[src/rtl/io_periph_pkg.sv]
// io_periph_pkg: register offsets, blank pattern and hex-to-segment
// decode shared by the board-IO peripheral and its display scanner.
package io_periph_pkg;

   localparam logic [1:0] REG_LED  = 2'd0;
   localparam logic [1:0] REG_SW   = 2'd1;
   localparam logic [1:0] REG_DATA = 2'd2;
   localparam logic [1:0] REG_CTRL = 2'd3;

   localparam logic [6:0] SEG_BLANK = 7'h7F;

   // Segments {g..a}, active-low.
   function automatic logic [6:0] hex_to_sseg(
      input logic [3:0] nib
   );
      logic [6:0] seg;
      seg = SEG_BLANK;
      unique case (nib)
         4'h0: seg = 7'h40;
         4'h1: seg = 7'h79;
         4'h2: seg = 7'h24;
         4'h3: seg = 7'h30;
         4'h4: seg = 7'h19;
         4'h5: seg = 7'h12;
         4'h6: seg = 7'h02;
         4'h7: seg = 7'h78;
         4'h8: seg = 7'h00;
         4'h9: seg = 7'h10;
         4'hA: seg = 7'h08;
         4'hB: seg = 7'h03;
         4'hC: seg = 7'h46;
         4'hD: seg = 7'h21;
         4'hE: seg = 7'h06;
         4'hF: seg = 7'h0E;
         default: seg = SEG_BLANK;
      endcase
      return seg;
   endfunction

endpackage

[src/rtl/io_periph_ctrl_sseg_scan.sv]
// sseg_scan: time-multiplexes NUM_DIGITS hex digits onto one segment bus.
// Ports: clk/rst, digit_data/en/dp from regs; registered sseg, dp, an.
module sseg_scan
   import io_periph_pkg::*;
#(
   parameter int NUM_DIGITS  = 8,
   parameter int REFRESH_DIV = 100000
) (
   input  logic                  clk,
   input  logic                  rst,
   input  logic [31:0]           digit_data,
   input  logic [7:0]            digit_en,
   input  logic [7:0]            digit_dp,
   output logic [6:0]            sseg,
   output logic                  dp,
   output logic [NUM_DIGITS-1:0] an
);

   localparam int CW = $clog2(REFRESH_DIV);
   localparam int IW =
      (NUM_DIGITS > 1) ? $clog2(NUM_DIGITS) : 1;
   localparam logic [CW-1:0] CNT_LAST =
      CW'(REFRESH_DIV - 1);
   localparam logic [IW-1:0] IDX_LAST =
      IW'(NUM_DIGITS - 1);

   logic [CW-1:0]         cnt_q;
   logic [IW-1:0]         idx_q;
   logic                  load_q;
   logic                  tc;
   logic [2:0]            sel;
   logic [3:0]            nib;
   logic [6:0]            sseg_n;
   logic                  dp_n;
   logic [NUM_DIGITS-1:0] an_n;

   assign tc = (cnt_q == CNT_LAST);

   always_comb begin
      sel    = 3'(idx_q);
      nib    = digit_data[{sel, 2'b00} +: 4];
      sseg_n = SEG_BLANK;
      dp_n   = 1'b1;
      an_n   = '1;
      if (digit_en[sel]) begin
         an_n[idx_q] = 1'b0;
         sseg_n      = hex_to_sseg(nib);
         dp_n        = ~digit_dp[sel];
      end
   end

   // load_q is set out of reset so digit 0 gets its first slot,
   // then pulses one cycle after each index step.  Outputs load
   // only then, so register writes land on a slot boundary.
   always_ff @(posedge clk or posedge rst) begin
      if (rst) begin
         cnt_q  <= '0;
         idx_q  <= '0;
         load_q <= 1'b1;
         sseg   <= SEG_BLANK;
         dp     <= 1'b1;
         an     <= '1;
      end else begin
         load_q <= tc;
         if (tc) begin
            cnt_q <= '0;
            if (idx_q == IDX_LAST) idx_q <= '0;
            else                   idx_q <= idx_q + 1'b1;
         end else begin
            cnt_q <= cnt_q + 1'b1;
         end
         if (load_q) begin
            sseg <= sseg_n;
            dp   <= dp_n;
            an   <= an_n;
         end
      end
   end

endmodule

[src/rtl/io_periph_ctrl.sv]
// io_periph_ctrl: memory-mapped LEDs, debounced switches, 7-seg display.
// Ports: clk/rst, cs/addr/wdata/we bus, rd_data, sw, sw_change, led, sseg.
module io_periph_ctrl
   import io_periph_pkg::*;
#(
   parameter int NUM_SW       = 16,
   parameter int NUM_LED      = 16,
   parameter int NUM_DIGITS   = 8,
   parameter int REFRESH_DIV  = 100000,
   parameter int DEBOUNCE_DIV = 2000000
) (
   input  logic                  clk_in,
   input  logic                  rst_high_in,
   input  logic                  cs_in,
   input  logic [3:0]            addr_in,
   input  logic [31:0]           wr_data_in,
   input  logic                  we_in,
   output logic [31:0]           rd_data_out,
   input  logic [NUM_SW-1:0]     sw_in,
   output logic                  sw_change_out,
   output logic [NUM_LED-1:0]    led_out,
   output logic [6:0]            sseg_out,
   output logic                  dp_out,
   output logic [NUM_DIGITS-1:0] an_out
);

   localparam int DW = $clog2(DEBOUNCE_DIV);
   localparam logic [DW-1:0] DB_LAST =
      DW'(DEBOUNCE_DIV - 1);
   // Bits belonging to absent digits are forced to 0.
   localparam logic [31:0] DATA_MASK =
      32'((64'd1 << (4 * NUM_DIGITS)) - 64'd1);
   localparam logic [7:0] DIG_MASK =
      8'((16'd1 << NUM_DIGITS) - 16'd1);

   logic [1:0]         reg_sel;
   logic               wr;
   logic               rd;
   logic               addr_unused;
   logic [31:0]        rd_mux;
   logic [NUM_LED-1:0] led_q;
   logic [31:0]        data_q;
   logic [7:0]         en_q;
   logic [7:0]         dp_q;

   logic [NUM_SW-1:0]  sw_meta;
   logic [NUM_SW-1:0]  sw_sync;
   logic [NUM_SW-1:0]  sw_samp;
   logic [NUM_SW-1:0]  sw_deb;
   logic [NUM_SW-1:0]  sw_agree;
   logic [NUM_SW-1:0]  sw_deb_n;
   logic [DW-1:0]      db_cnt;
   logic               db_tc;
   logic               sw_change_q;

   assign reg_sel     = addr_in[3:2];
   assign addr_unused = ^addr_in[1:0];
   assign wr          = cs_in && we_in;
   assign rd          = cs_in && !we_in;

   always_comb begin
      rd_mux = '0;
      unique case (reg_sel)
         REG_LED:  rd_mux = 32'(led_q);
         REG_SW:   rd_mux = 32'(sw_deb);
         REG_DATA: rd_mux = data_q;
         REG_CTRL: rd_mux = {16'h0, dp_q, en_q};
         default:  rd_mux = '0;
      endcase
   end

   always_ff @(posedge clk_in or posedge rst_high_in) begin
      if (rst_high_in) begin
         led_q       <= '0;
         data_q      <= '0;
         en_q        <= '0;
         dp_q        <= '0;
         rd_data_out <= '0;
      end else begin
         if (rd) rd_data_out <= rd_mux;
         if (wr) begin
            unique case (reg_sel)
               REG_LED:
                  led_q <= wr_data_in[NUM_LED-1:0];
               REG_SW: ;
               REG_DATA:
                  data_q <= wr_data_in & DATA_MASK;
               REG_CTRL: begin
                  en_q <= wr_data_in[7:0] & DIG_MASK;
                  dp_q <= wr_data_in[15:8] & DIG_MASK;
               end
               default: ;
            endcase
         end
      end
   end

   // A bit only moves when two consecutive samples agree.
   assign db_tc    = (db_cnt == DB_LAST);
   assign sw_agree = ~(sw_sync ^ sw_samp);
   assign sw_deb_n = (sw_deb & ~sw_agree)
                   | (sw_sync & sw_agree);

   always_ff @(posedge clk_in or posedge rst_high_in) begin
      if (rst_high_in) begin
         sw_meta     <= '0;
         sw_sync     <= '0;
         sw_samp     <= '0;
         sw_deb      <= '0;
         db_cnt      <= '0;
         sw_change_q <= 1'b0;
      end else begin
         sw_meta     <= sw_in;
         sw_sync     <= sw_meta;
         sw_change_q <= 1'b0;
         if (db_tc) begin
            db_cnt      <= '0;
            sw_samp     <= sw_sync;
            sw_deb      <= sw_deb_n;
            sw_change_q <= (sw_deb_n != sw_deb);
         end else begin
            db_cnt <= db_cnt + 1'b1;
         end
      end
   end

   assign sw_change_out = sw_change_q;
   assign led_out       = led_q;

   sseg_scan #(
      .NUM_DIGITS (NUM_DIGITS),
      .REFRESH_DIV(REFRESH_DIV)
   ) u_scan (
      .clk       (clk_in),
      .rst       (rst_high_in),
      .digit_data(data_q),
      .digit_en  (en_q),
      .digit_dp  (dp_q),
      .sseg      (sseg_out),
      .dp        (dp_out),
      .an        (an_out)
   );

endmodule

[config.mk]
export PLATFORM = asap7
export DESIGN_NAME = io_periph_ctrl
export DESIGN_NICKNAME = d
export VERILOG_FILES = /design/src/rtl/io_periph_pkg.sv /design/src/rtl/io_periph_ctrl_sseg_scan.sv /design/src/rtl/io_periph_ctrl.sv
export SDC_FILE = /design/constraint.sdc
export NUM_CORES = 1
export LEC_CHECK = 0
export BUFFER_PORTS_ARGS = -buffer_cell BUFx2_ASAP7_75t_R
export CORE_MARGIN = 2
export CORE_UTILIZATION = 55
export CORNER = WC
export CTS_CLUSTER_SIZE = 8
export DETAILED_ROUTE_END_ITERATION = 6
export PLACE_DENSITY_LB_ADDON = 0.1
export SLEW_MARGIN = 10
export SYNTH_ARGS = -nofsm -noshare
export SYNTH_HDL_FRONTEND = slang
export SYNTH_SLANG_ARGS = --single-unit
[constraint.sdc]
# times in ps, capacitances in fF
create_clock -name clk_in -period 3510 [get_ports clk_in]
set_input_delay 526.5 -clock clk_in [delete_from_list [all_inputs] [get_ports clk_in]]
set_output_delay 526.5 -clock clk_in [all_outputs]
set_load 2 [all_outputs]
==> results of run 1 <==
## how the worst max path moves through the flow
| stage | depth (start not counted) | to | from |
|---|---|---|---|
| 6_report | 5 | rd_data_out[30]$_DFFE_PP0P_ | addr_in[2] |
| 5_1_grt | 2 | led_out[14] | led_out[14]$_DFFE_PP0P_ |
| 4_1_cts | 2 | led_out[6] | led_out[6]$_DFFE_PP0P_ |
| 2_1_floorplan | 1 | u_scan.an[0]$_DFFE_PP1P_ | rst_high_in |
| 3_3_place_gp | 5 | rd_data_out[29]$_DFFE_PP0P_ | addr_in[2] |
| 3_5_place_dp | 5 | rd_data_out[20]$_DFFE_PP0P_ | addr_in[2] |
## Yosys cell counts (12+ instances only)
cell type and count:
AND2x2 42, AND3x1 12, AO21x1 42, BUFx2 45, DFFASRHQNx1 219, INVx1 147, NAND2x1 139, OA211x2 18
OA21x2 125, OAI21x1 26, OAI22x1 20, OR3x1 42, XNOR2x2 13, XOR2x2 12
## power breakdown
part	switching, mW	internal, mW	total (mW)
clock	0.0189	0.0225	0.0415
combinational	0.0121	0.0121	0.0253
sequential	0.00472	0.0491	0.0544
## cell families (layout without fill, tap and decap cells)
kind of cell,count (synthesis),in the layout,share of synthesized area (%)
other,1,219,0.0283
XOR/XNOR,25,25,2.60
flip-flops,219,219,53.8
AO/OA/AOI/OAI,269,269,19.7
AND/OR/NAND/NOR,292,292,17.4
adder cells (fa/ha/maj),1,1,0.0850
buffers and inverters,193,308,6.39
## worst register-to-register path: stages (launching register included)
cell and delay (ps):
DFFASRHQNx1 113, NAND2x1 22, OR5x1 75, OR5x1 89, OR3x1 105, BUFx2 121, OA21x2 75, OAI21x1 18
## cell type report
type                    count  area, µm²
clock inverters             2      0.160
fillers                  1511       96.0
repair buffers            128       9.43
inverters                 147       6.47
clock buffers              31       5.21
flip-flops and latches    219       83.0
multi-input cells         587       61.4
well taps                 122       3.56
tie cells                 219       9.58
## registers in the layout, indices dropped and copies added (netlist names)
| register | count |
|---|---|
| u_scan.dp | 1 |
| u_scan.an | 8 |
| led_out | 16 |
| rd_data_out | 32 |
| dp_q | 8 |
| u_scan.load_q | 1 |
| sw_change_out | 1 |
| u_scan.cnt_q | 17 |
| data_q | 32 |
| en_q | 8 |
| sw_sync | 16 |
| sw_meta | 16 |
| u_scan.sseg | 7 |
| db_cnt | 21 |
| u_scan.idx_q | 3 |
| sw_samp | 16 |
| sw_deb | 16 |
## metal layers
metal	part of all wire, %	global-route usage, %
M6	0.098	0
M5	3.8	2.02
M7	0	0
M4	8.8	2.33
M2	36	19.2
M3	51	17.8
## placed cells by master (no fill, tap or decap), types with 12 or more instances in the layout
cell type	netlist	routed
AO21x1	42	42
DFFASRHQNx1	219	219
OAI21x1	26	26
BUFx2	45	125
INVx1	147	146
XNOR2x2	13	13
NAND2x1	139	139
XOR2x2	12	12
OR3x1	42	42
OA21x2	125	125
OAI22x1	20	20
AND2x2	42	42
BUFx8	0	28
AND3x1	12	12
TIEHIx1	1	219
OA211x2	18	18
==> key figures, run 1 <==
Worst setup path
  – Cell family with most CP delay: simple AND/OR/NAND/NOR gates
  – Critical Path, Cell by Cell: BUFx2 -> INVx1 -> NAND2x1 -> OR2x2 -> OAI22x1
  – Crit path largest cell delay: 120 ps
  – Worst flop-to-flop path endpoint: sw_deb[12]$_DFFE_PP0P_
  – Crit Path Max Fanout: 25
  – FF-to-FF Start: db_cnt[9]$_DFF_PP0_
  – Critical Path RT: 3634 ps
  – Buf+Inv Stages, Crit Path: 2
  – CP arrival: 991 ps
  – R2r worst-path depth: 7
  – FF-to-FF setup slack: between 2000 and 3000 ps
  – Worst Setup Path Type: in2reg
  – CP Launch Type: input pin
  – Worst Setup End Kind: flip-flop
  – Slowest cell on crit path: INVx1

Power and ir drop
  – PD cells: 677 nW/µm²
  – VDD IR max: 0.000602 V
  – Power Total: about 0.12 mW
  – Leakage: 1750 nW

Yosys
  – Post-synth top area share: a little over half
  – Mapped Avg Cell Area: 0.154 µm²
  – Register area share after synthesis: 53.8%
  – Synthesized flop and latch total: 219
  – Mapped cell area: 154 µm²
  – Top post-synthesis cells by area: DFFASRHQNx1, OA21x2, NAND2x1
  – Yosys top cell by area: DFFASRHQNx1
  – Main flop type after synthesis: DFFASRHQNx1
  – Async SR Flop Fraction: 100%
  – Number of synthesis warnings: 1
  – Cells after Synth: 1000
  – Count of different cell masters after synthesis: 38

Floorplanning
  – Starting density of the core: 56.2%
  – Die width: 20.8 µm
  – CORE AREA: 275 µm²
  – Die area: 431 µm²
  – Num rows: 61
  – Die span in y: 20.8 µm
  – Top Ports: 121

Global routing
  – Largest net degree at the start of global routing: 64
  – First-pass GRT wire length: 4.81 mm
  – Vias in the first global route: 8993
  – Total track usage: 8.45%
  – Total grt overflow: 0

Finish
  – Post-layout net count: 1389
  – Post-route insts no fill: between 1000 and 1500
  – Final instance area: 179 µm²
  – Ant. Diodes: 0
  – Fraction of layout cells with a size suffix above 1: 30.5%
  – Util after Layout: 65.1%
  – Area growth syn-to-layout: 15.9%

Drt
  – Wire per inst: 2.11 µm
  – DR vias: 10076
  – Drt first pass iters: 5
  – M2 WL: 1.10 mm
  – Vias per Instance: 6.93
  – M4 WL: 270 µm
  – Initial DRC Count: 256
  – DRC Markers: 0
  – Routed M3 length: 1.58 mm
  – Post-Route WL: 3.07 mm
  – Antenna Nets Post-Route: 0

Timing
  – Fin Setup TNS: 0 ps
  – Final setup violation count: 0
  – Worst Skew: 14.2 ps
  – Final Critical Period: ~870 ps
  – Worst hold slack: 61.5 ps
  – Fin. Hold Viols: 0
  – RSZ-0062 raised after global routing: no
  – Final Slew Violations: 0
  – Worst Tran Pin Value: 249 ps
  – Slew margin rel.: approximately 22%
  – Final period util: 24.7%
  – Worst setup margin: 2642 ps
  – Fmax: 1150 MHz

Placed design
  – Placed cell areas: about 170 µm²
  – Final Wtd Congestion: 0.557
  – Final HPWL DP: 2.30 mm
  – Dpl cells: 1422
  – Input/output buffers: 118
  – Setup WS pre-CTS: about 2500 ps

Run
  – Max-Cap Viols: 0

Clock network
  – Num CTS Buffers: 31
  – Clk Latency, worst-skew pair: roughly 150 ps
  – CTS root buf: BUFx4
  – Clock transition at path regs: 21 ps
  – CTS tree: built
  – Clock Path Buffers: 3
  – Postcts setup bufs: 0
  – Hold buffers post-CTS: 0
  – H-tree depth: 1
  – Clk sinks: 219
  – PostCTS Resize Cnt: 0

Worst hold path
  – Worst Hold Class: reg2reg
  – WHS Path Cells: 1
  – Hold_sp: sw_meta[10]$_DFF_PP0_
  – WHS Endpoint: sw_sync[10]$_DFF_PP0_

Run status
  – Outcome: finished clean
No activity file was read; power rests on OpenSTA's default activity.
==> run 2: changes to the inputs <==
--- a/config.mk
+++ b/config.mk
@@ -5,9 +5,10 @@
 export SDC_FILE = /design/constraint.sdc
 export NUM_CORES = 1
 export LEC_CHECK = 0
+export ABC_AREA = 1
 export BUFFER_PORTS_ARGS = -buffer_cell BUFx2_ASAP7_75t_R
 export CORE_MARGIN = 2
-export CORE_UTILIZATION = 55
+export CORE_UTILIZATION = 54
 export CORNER = WC
 export CTS_CLUSTER_SIZE = 8
 export DETAILED_ROUTE_END_ITERATION = 6
==> constraint.sdc (replaced) <==
# times in ps, capacitances in fF
create_clock -name clk_in -period 780 [get_ports clk_in]
set_input_delay 117 -clock clk_in [delete_from_list [all_inputs] [get_ports clk_in]]
set_output_delay 117 -clock clk_in [all_outputs]
set_load 2 [all_outputs]
==> key figures, run 2 <==
Yosys
  – Yosys top cell by area: DFFASRHQNx1
  – Async SR Flop Fraction: 100% (unchanged)
  – Post-synth top area share: 50.7% (-3.1 points)
  – Count of different cell masters after synthesis: 38 (unchanged)
  – Mapped Avg Cell Area: 0.144 µm² (-6.9%)
  – Register area share after synthesis: 50.7% (-3.1 points)
  – Synth top cells by count: DFFASRHQNx1, INVx1, AO21x1
  – Xor and xnor area share after synthesis: 2.35% (-0.25 points)
  – Post-synthesis compound-gate area fraction: 20.3% (+0.61 points)
  – Mapped cell area: 164 µm² (+6.0%)
  – Largest family of logic cells by synthesized area: compound AO/OA/AOI/OAI gates
  – Cells after Synth: 1139 (+14%)
  – Synthesized-area fraction occupied by adder cells: 0% (-0.085 points)
  – Synthesized flop and latch total: 219 (unchanged)
  – Main flop type after synthesis: DFFASRHQNx1
  – Simple logic cell fraction of the synthesized area: 17.9% (+0.45 points)
  – Number of synthesis warnings: 1 (unchanged)
  – Top post-synthesis cells by area: DFFASRHQNx1, AO21x1, NOR2x1
  – Most numerous cell in the Yosys netlist: DFFASRHQNx1

Floorplanning
  – Die width: 21.4 µm (+3.2%)
  – Die span in y: 21.4 µm (+3.2%)
  – Starting density of the core: 55.5% (-0.66 points)
  – Top Ports: 121 (unchanged)
  – Die area: 458 µm² (+6.4%)
  – Num rows: 63 (+3.3%)
  – CORE AREA: 295 µm² (+7.3%)

Worst setup path
  – Crit path largest cell delay: 183 ps (+64 ps)
  – FF-to-FF Start: u_scan.idx_q[1]$_DFFE_PP0P_
  – CP Launch Type: flip-flop
  – Worst Setup Path Type: reg2reg
  – FF-to-FF setup slack: 218 ps (-2630 ps)
  – Crit path to: u_scan.sseg[3]$_DFFE_PP1P_
  – Critical Path RT: 896 ps (-2738 ps)
  – Worst Setup End Kind: flip-flop
  – Cell mode on critical path: AOI21x1
  – Worst flop-to-flop path endpoint: u_scan.sseg[3]$_DFFE_PP1P_
  – Crit. Startpoint: u_scan.idx_q[1]$_DFFE_PP0P_
  – CP arrival: 678 ps (-313 ps)
  – Critical Path, Cell by Cell: BUFx6f -> NOR2x2 -> AND2x2 -> AO21x1 -> AOI21x1 -> NAND2x2 -> INVx1 -> NOR2x1 -> AOI21x1
  – Crit Path Max Fanout: 14 (-44%)
  – R2r worst-path depth: 9 (+2)
  – Slowest cell on crit path: DFFASRHQNx1

Finish
  – Commonest cells after routing, fill and taps aside: DFFASRHQNx1, TIEHIx1, INVx1
  – Post-layout net count: 1603 (+15%)
  – Top Registers: data_q: 32 flops, rd_data_out: 32 flops, db_cnt: 21 flops
  – Fraction of layout cells with a size suffix above 1: 23.9% (-6.6 points)
  – Area growth syn-to-layout: 17.8%
  – Ant. Diodes: 0 (unchanged)

Power and ir drop
  – Leakage: 1960 nW (+12%)
  – Internal power: 0.372 mW (+340%)
  – Sw power: 0.171 mW (+380%)
  – Part of the power in registers: 43.1% (-1.8 points)
  – PD cells: 2830 nW/µm² (+320%)
  – Clock share of power: 34.3% (about the same)
  – VDD IR max: 0.00123 V (+100%)
  – Gate power share: 22.6% (+1.7 points)
  – Switching share of power: 31.4% (+2.0 points)

Placed design
  – Final HPWL DP: 2.54 mm (+10%)
  – Input/output buffers: 118 (unchanged)
  – Final Wtd Congestion: 0.579 (+4.1%)

Timing
  – Fmax: 1780 MHz
  – Worst Skew: 11.4 ps (-2.78 ps)
  – RSZ-0062 raised after global routing: no
  – Final setup violation count: 0 (unchanged)
  – Slew margin rel.: 17.8% (-4.4 points)
  – Final Critical Period: 562 ps
  – Worst Tran Pin Value: 263 ps (+14.1 ps)
  – Worst hold slack: 21.8 ps (-39.7 ps)
  – Fin Setup TNS: 0 ps (unchanged)
  – Final Slew Violations: 0 (unchanged)
  – Final period util: 72.1%
  – Fin. Hold Viols: 0 (unchanged)

Drt
  – Antenna Nets Post-Route: 0 (unchanged)
  – DR vias: 11189 (+11%)
  – Post-Route WL: 3.44 mm (+12%)
  – Wire per inst: 2.06 µm (-2.4%)
  – Initial DRC Count: 284 (+11%)
  – Vias per Instance: 6.69 (-3.4%)
  – Drt first pass iters: 4 (-1)
  – DRC Markers: 0 (unchanged)

Global routing
  – Total track usage: 8.99% (+0.54 points)
  – Total grt overflow: 0 (unchanged)
  – Largest net degree at the start of global routing: 89 (+39%)
  – First-pass GRT wire length: 5.38 mm (+12%)
  – Vias in the first global route: 10024 (+11%)

Run
  – Max-Cap Viols: 0 (unchanged)

Run status
  – Outcome: finished clean

Clock network
  – Clock Path Buffers: 3 (unchanged)
  – CTS root buf: BUFx4
  – Clk Latency, worst-skew pair: 148 ps (about the same)
  – Clk sinks: 219 (unchanged)
  – Num CTS Buffers: 31 (unchanged)
  – Postcts setup bufs: 0 (unchanged)
  – PostCTS Resize Cnt: 0 (unchanged)
  – Clock transition at path regs: 22 ps (about the same)
  – CTS tree: built
  – Hold buffers post-CTS: 53 (+53)
  – H-tree depth: 1 (unchanged)

Worst hold path
  – Worst Hold Class: in2async
-- run 2: worst min-delay path by stage --
stage | start | to | slack [ps] | cells past startpoint
after floorplan | sw_meta[0]$_DFF_PP0_ | sw_sync[0]$_DFF_PP0_ | 67 | 1
after global placement | sw_meta[11]$_DFF_PP0_ | sw_sync[11]$_DFF_PP0_ | 68 | 1
after detailed placement | sw_meta[15]$_DFF_PP0_ | sw_sync[15]$_DFF_PP0_ | 68 | 1
after CTS | wr_data_in[6] | led_out[6]$_DFFE_PP0P_ | 0.2 | 2
after global routing | sw_in[13] | sw_meta[13]$_DFF_PP0_ | 9 | 3
final | rst_high_in | led_out[7]$_DFFE_PP0P_ | 22 | 3
-- run 2: worst max-delay path, delay by kind of cell, from the launching register on --
family / cells / cell delay (ps)
flip-flops: 1 / 183
AND/OR/NAND/NOR: 4 / 146
buffers and inverters: 2 / 105
AO/OA/AOI/OAI: 3 / 88
-- run 2: cell type report --
| type | count | area [µm²] |
|---|---|---|
| fill | 1668 | 102 |
| inverter | 222 | 10.1 |
| tap | 126 | 3.67 |
| clock buffer | 31 | 5.21 |
| sequential | 219 | 83.0 |
| clock inverter | 1 | 0.0875 |
| timing repair buffer | 200 | 14.8 |
| multi-input combinational | 654 | 66.3 |
| tie | 219 | 9.58 |
-- run 2: stage by stage --
step | instances | power [mW] | setup WS (ps) | instance area [µm²] | util [%]
2_1_floorplan | 1357 | 0.328 | 202 | 173 | -
3_3_place_gp | 1575 | 0.356 | 223 | 183 | 62.0
3_5_place_dp | 1575 | 0.358 | 222 | 183 | 62.0
4_1_cts | 1660 | 0.547 | 221 | 192 | 65.1
5_1_grt | 1672 | 0.566 | 194 | 193 | 65.4
6_report | 1672 | 0.545 | 218 | 193 | 65.4
-- run 2: power groups by stage --
stage          logic, mW  clock network [mW]  registers (mW)
2_1_floorplan     0.0918                   0           0.236
3_3_place_gp       0.118                   0           0.239
4_1_cts            0.123               0.189           0.235
3_5_place_dp       0.119                   0           0.239
5_1_grt            0.131               0.199           0.236
6_report           0.123               0.187           0.235
-- run 2: cell families after synthesis --
| kind of cell | count (synthesis) |
|---|---|
| AND/OR/NAND/NOR | 320 |
| AO/OA/AOI/OAI | 310 |
| buffers and inverters | 265 |
| flip-flops | 219 |
| XOR/XNOR | 24 |
| other | 1 |
-- run 2: routing by layer --
| layer | vias up | track usage (%) | wire [µm] |
|---|---|---|---|
| M7 | - | 0 | 0 |
| M6 | 0 | 0 | 0 |
| M5 | 0 | 1.87 | 118 |
| M4 | 114 | 2.32 | 383 |
| M3 | 675 | 18.2 | 1670 |
| M2 | 6198 | 21.6 | 1270 |
| M1 | 4202 | - | - |
==> run 3: changes to the inputs <==
--- a/config.mk
+++ b/config.mk
@@ -8,7 +8,7 @@
 export ABC_AREA = 1
 export BUFFER_PORTS_ARGS = -buffer_cell BUFx2_ASAP7_75t_R
 export CORE_MARGIN = 2
-export CORE_UTILIZATION = 54
+export CORE_UTILIZATION = 55
 export CORNER = WC
 export CTS_CLUSTER_SIZE = 8
 export DETAILED_ROUTE_END_ITERATION = 6
==> constraint.sdc (replaced) <==
# times in ps, capacitances in fF
create_clock -name clk_in -period 590 [get_ports clk_in]
set_input_delay 88.5 -clock clk_in [delete_from_list [all_inputs] [get_ports clk_in]]
set_output_delay 88.5 -clock clk_in [all_outputs]
set_load 2 [all_outputs]
==> key figures, run 3 (synthesis results as in run 2) <==
Timing
  – Fmax: 1980 MHz (+11%)
  – Worst Skew: 11.6 ps (+0.221 ps)
  – Final period util: 85.6% (+13 points)
  – Fin Setup TNS: 0 ps (unchanged)
  – Final setup violation count: 0 (unchanged)
  – Final Slew Violations: 0 (unchanged)
  – Worst Tran Pin Value: 232 ps (-31.1 ps)
  – Fin. Hold Viols: 0 (unchanged)
  – Slew margin rel.: 27.5% (+9.7 points)
  – Final Critical Period: 505 ps (-57.4 ps)
  – RSZ-0062 raised after global routing: no

Power and ir drop
  – Power Total: 0.724 mW (+33%)
  – Leakage: 2030 nW (+3.5%)
  – PD cells: 3670 nW/µm² (+30%)
  – VDD IR max: 0.00210 V (+70%)

Finish
  – Top Registers: data_q: 32 flops, rd_data_out: 32 flops, db_cnt: 21 flops
  – Util after Layout: 67.6% (+2.2 points)
  – Ant. Diodes: 0 (unchanged)
  – Most common cell after layout, fill and taps aside: BUFx2
  – Final instance area: 197 µm² (+2.4%)
  – Fraction of layout cells with a size suffix above 1: 26.7% (+2.8 points)
  – Post-layout net count: 1663 (+3.7%)
  – Commonest cells after routing, fill and taps aside: BUFx2, DFFASRHQNx1, TIEHIx1
  – Area growth syn-to-layout: 20.6%

Worst setup path
  – Worst Setup Path Type: reg2reg
  – CP Launch Type: flip-flop
  – FF-to-FF setup slack: 85 ps (-133 ps)
  – Critical Path RT: 706 ps (-190 ps)
  – CP arrival: 621 ps (-57 ps)
  – Crit path largest cell delay: 88 ps (-96 ps)
  – Slowest cell on crit path: DFFASRHQNx1
  – Cell mode on critical path: AOI21x1
  – Crit. Startpoint: u_scan.idx_q[0]$_DFFE_PP0P_
  – Worst Setup End Kind: flip-flop
  – FF-to-FF Start: u_scan.idx_q[0]$_DFFE_PP0P_
  – Critical Path, Cell by Cell: BUFx2 -> NOR2x2 -> AND2x2 -> AO21x1 -> AOI21x1 -> NAND2x2 -> INVx1 -> NOR2x1 -> AOI21x1
  – Crit Path Max Fanout: 18 (+4)

Drt
  – Wire per inst: 2.03 µm (-1.6%)
  – DR vias: 11483 (+2.6%)
  – Drt first pass iters: 4 (unchanged)
  – DRC Markers: 0 (unchanged)
  – Initial DRC Count: 219 (-23%)
  – Vias per Instance: 6.63 (-0.93%)
  – Antenna Nets Post-Route: 0 (unchanged)
  – Post-Route WL: 3.51 mm (+1.9%)

Placed design
  – Final HPWL DP: 2.52 mm (-0.65%)
  – Placed cell areas: 183 µm² (+0.21%)
  – Final Wtd Congestion: 0.560 (-3.3%)
  – Input/output buffers: 118 (unchanged)

Floorplanning
  – Die span in y: 21.3 µm (-0.74%)
  – Top Ports: 121 (unchanged)
  – Die area: 452 µm² (-1.5%)
  – Starting density of the core: 56.0% (+0.52 points)
  – CORE AREA: 292 µm² (-0.93%)
  – Num rows: 63 (unchanged)
  – Die width: 21.3 µm (-0.74%)

Clock network
  – CTS root buf: BUFx4
  – Clk sinks: 219 (unchanged)
  – Num CTS Buffers: 31 (unchanged)
  – Clk Latency, worst-skew pair: 148 ps (about the same)
  – CTS tree: built
  – H-tree depth: 1 (unchanged)
  – Clock Path Buffers: 3 (unchanged)
  – Clock transition at path regs: 21 ps (about the same)
  – Postcts setup bufs: 0 (unchanged)

Run
  – Max-Cap Viols: 0 (unchanged)

Run status
  – Outcome: finished clean

Global routing
  – Vias in the first global route: 10427 (+4.0%)
  – Most Used Layer, Global Route: M2
  – M4 usage: 2.38% (+0.057 points)
  – M2 Resource Use GR: 21.8% (+0.18 points)
  – Total track usage: 9.23% (+0.24 points)
  – M3 global-route usage: 19.3% (+1.1 points)
  – First-pass GRT wire length: 5.52 mm (+2.6%)
  – Total grt overflow: 0 (unchanged)
  – Largest net degree at the start of global routing: 88 (-1.1%)

Worst hold path
  – Worst Hold Class: in2reg
  – Hold_sp: wr_data_in[11]
## run 3: cell types whose count changed in the layout (fill, tap and decap cells not counted), sizes merged
cell	delta
BUF	+60
## run 3: worst paths after layout
check | to | cells past startpoint
hold reg to reg | sw_sync[10]$_DFF_PP0_ | 1
hold / removal | led_out[11]$_DFFE_PP0P_ | 3
setup / recovery | u_scan.sseg[3]$_DFFE_PP1P_ | 9
min in group asynchronous | data_q[9]$_DFFE_PP0P_ | 4
max in group asynchronous | sw_meta[1]$_DFF_PP0_ | 5
setup reg to reg | u_scan.sseg[3]$_DFFE_PP1P_ | 9
## run 3: where the power goes
group          internal, mW  switching, mW
Sequential            0.287         0.0233
Combinational        0.0757         0.0909
Clock                 0.133          0.113
## run 3: metal layers
metal,vias up,routed length [µm]
M7,-,0
M3,643,1770
M2,6411,1290
M5,0,89
M1,4322,-
M6,0,0
M4,107,365
## run 3: what timing repair did
action,in CTS,in global routing
gates resized for setup,0,0
hold endpoints to repair,157,40
hold buffers,110,13
## run 3: layout make-up
cell class	instances	area (µm²)
timing repair buffer	260	19.4
inverter	222	10.1
sequential	219	83.0
fill	1585	94.7
multi-input combinational	654	66.3
tap	126	3.67
clock buffer	31	5.21
clock inverter	1	0.0875
tie	219	9.58
## run 3: critical path: cells and delay by family (launching register included)
family	cells	cell delay, ps
flip-flops	1	88
buffers and inverters	2	113
AND/OR/NAND/NOR	4	178
AO/OA/AOI/OAI	3	89
## run 3: metrics by stage
step	setup slack [ps]	hold slack, ps	instances
after floorplan	40.9	67.2	1357
after detailed placement	89.3	68.2	1577
final	85.0	10.1	1732
after global routing	63.0	0.949	1732
after CTS	85.7	0.0735	1719
after global placement	88.0	68.2	1577
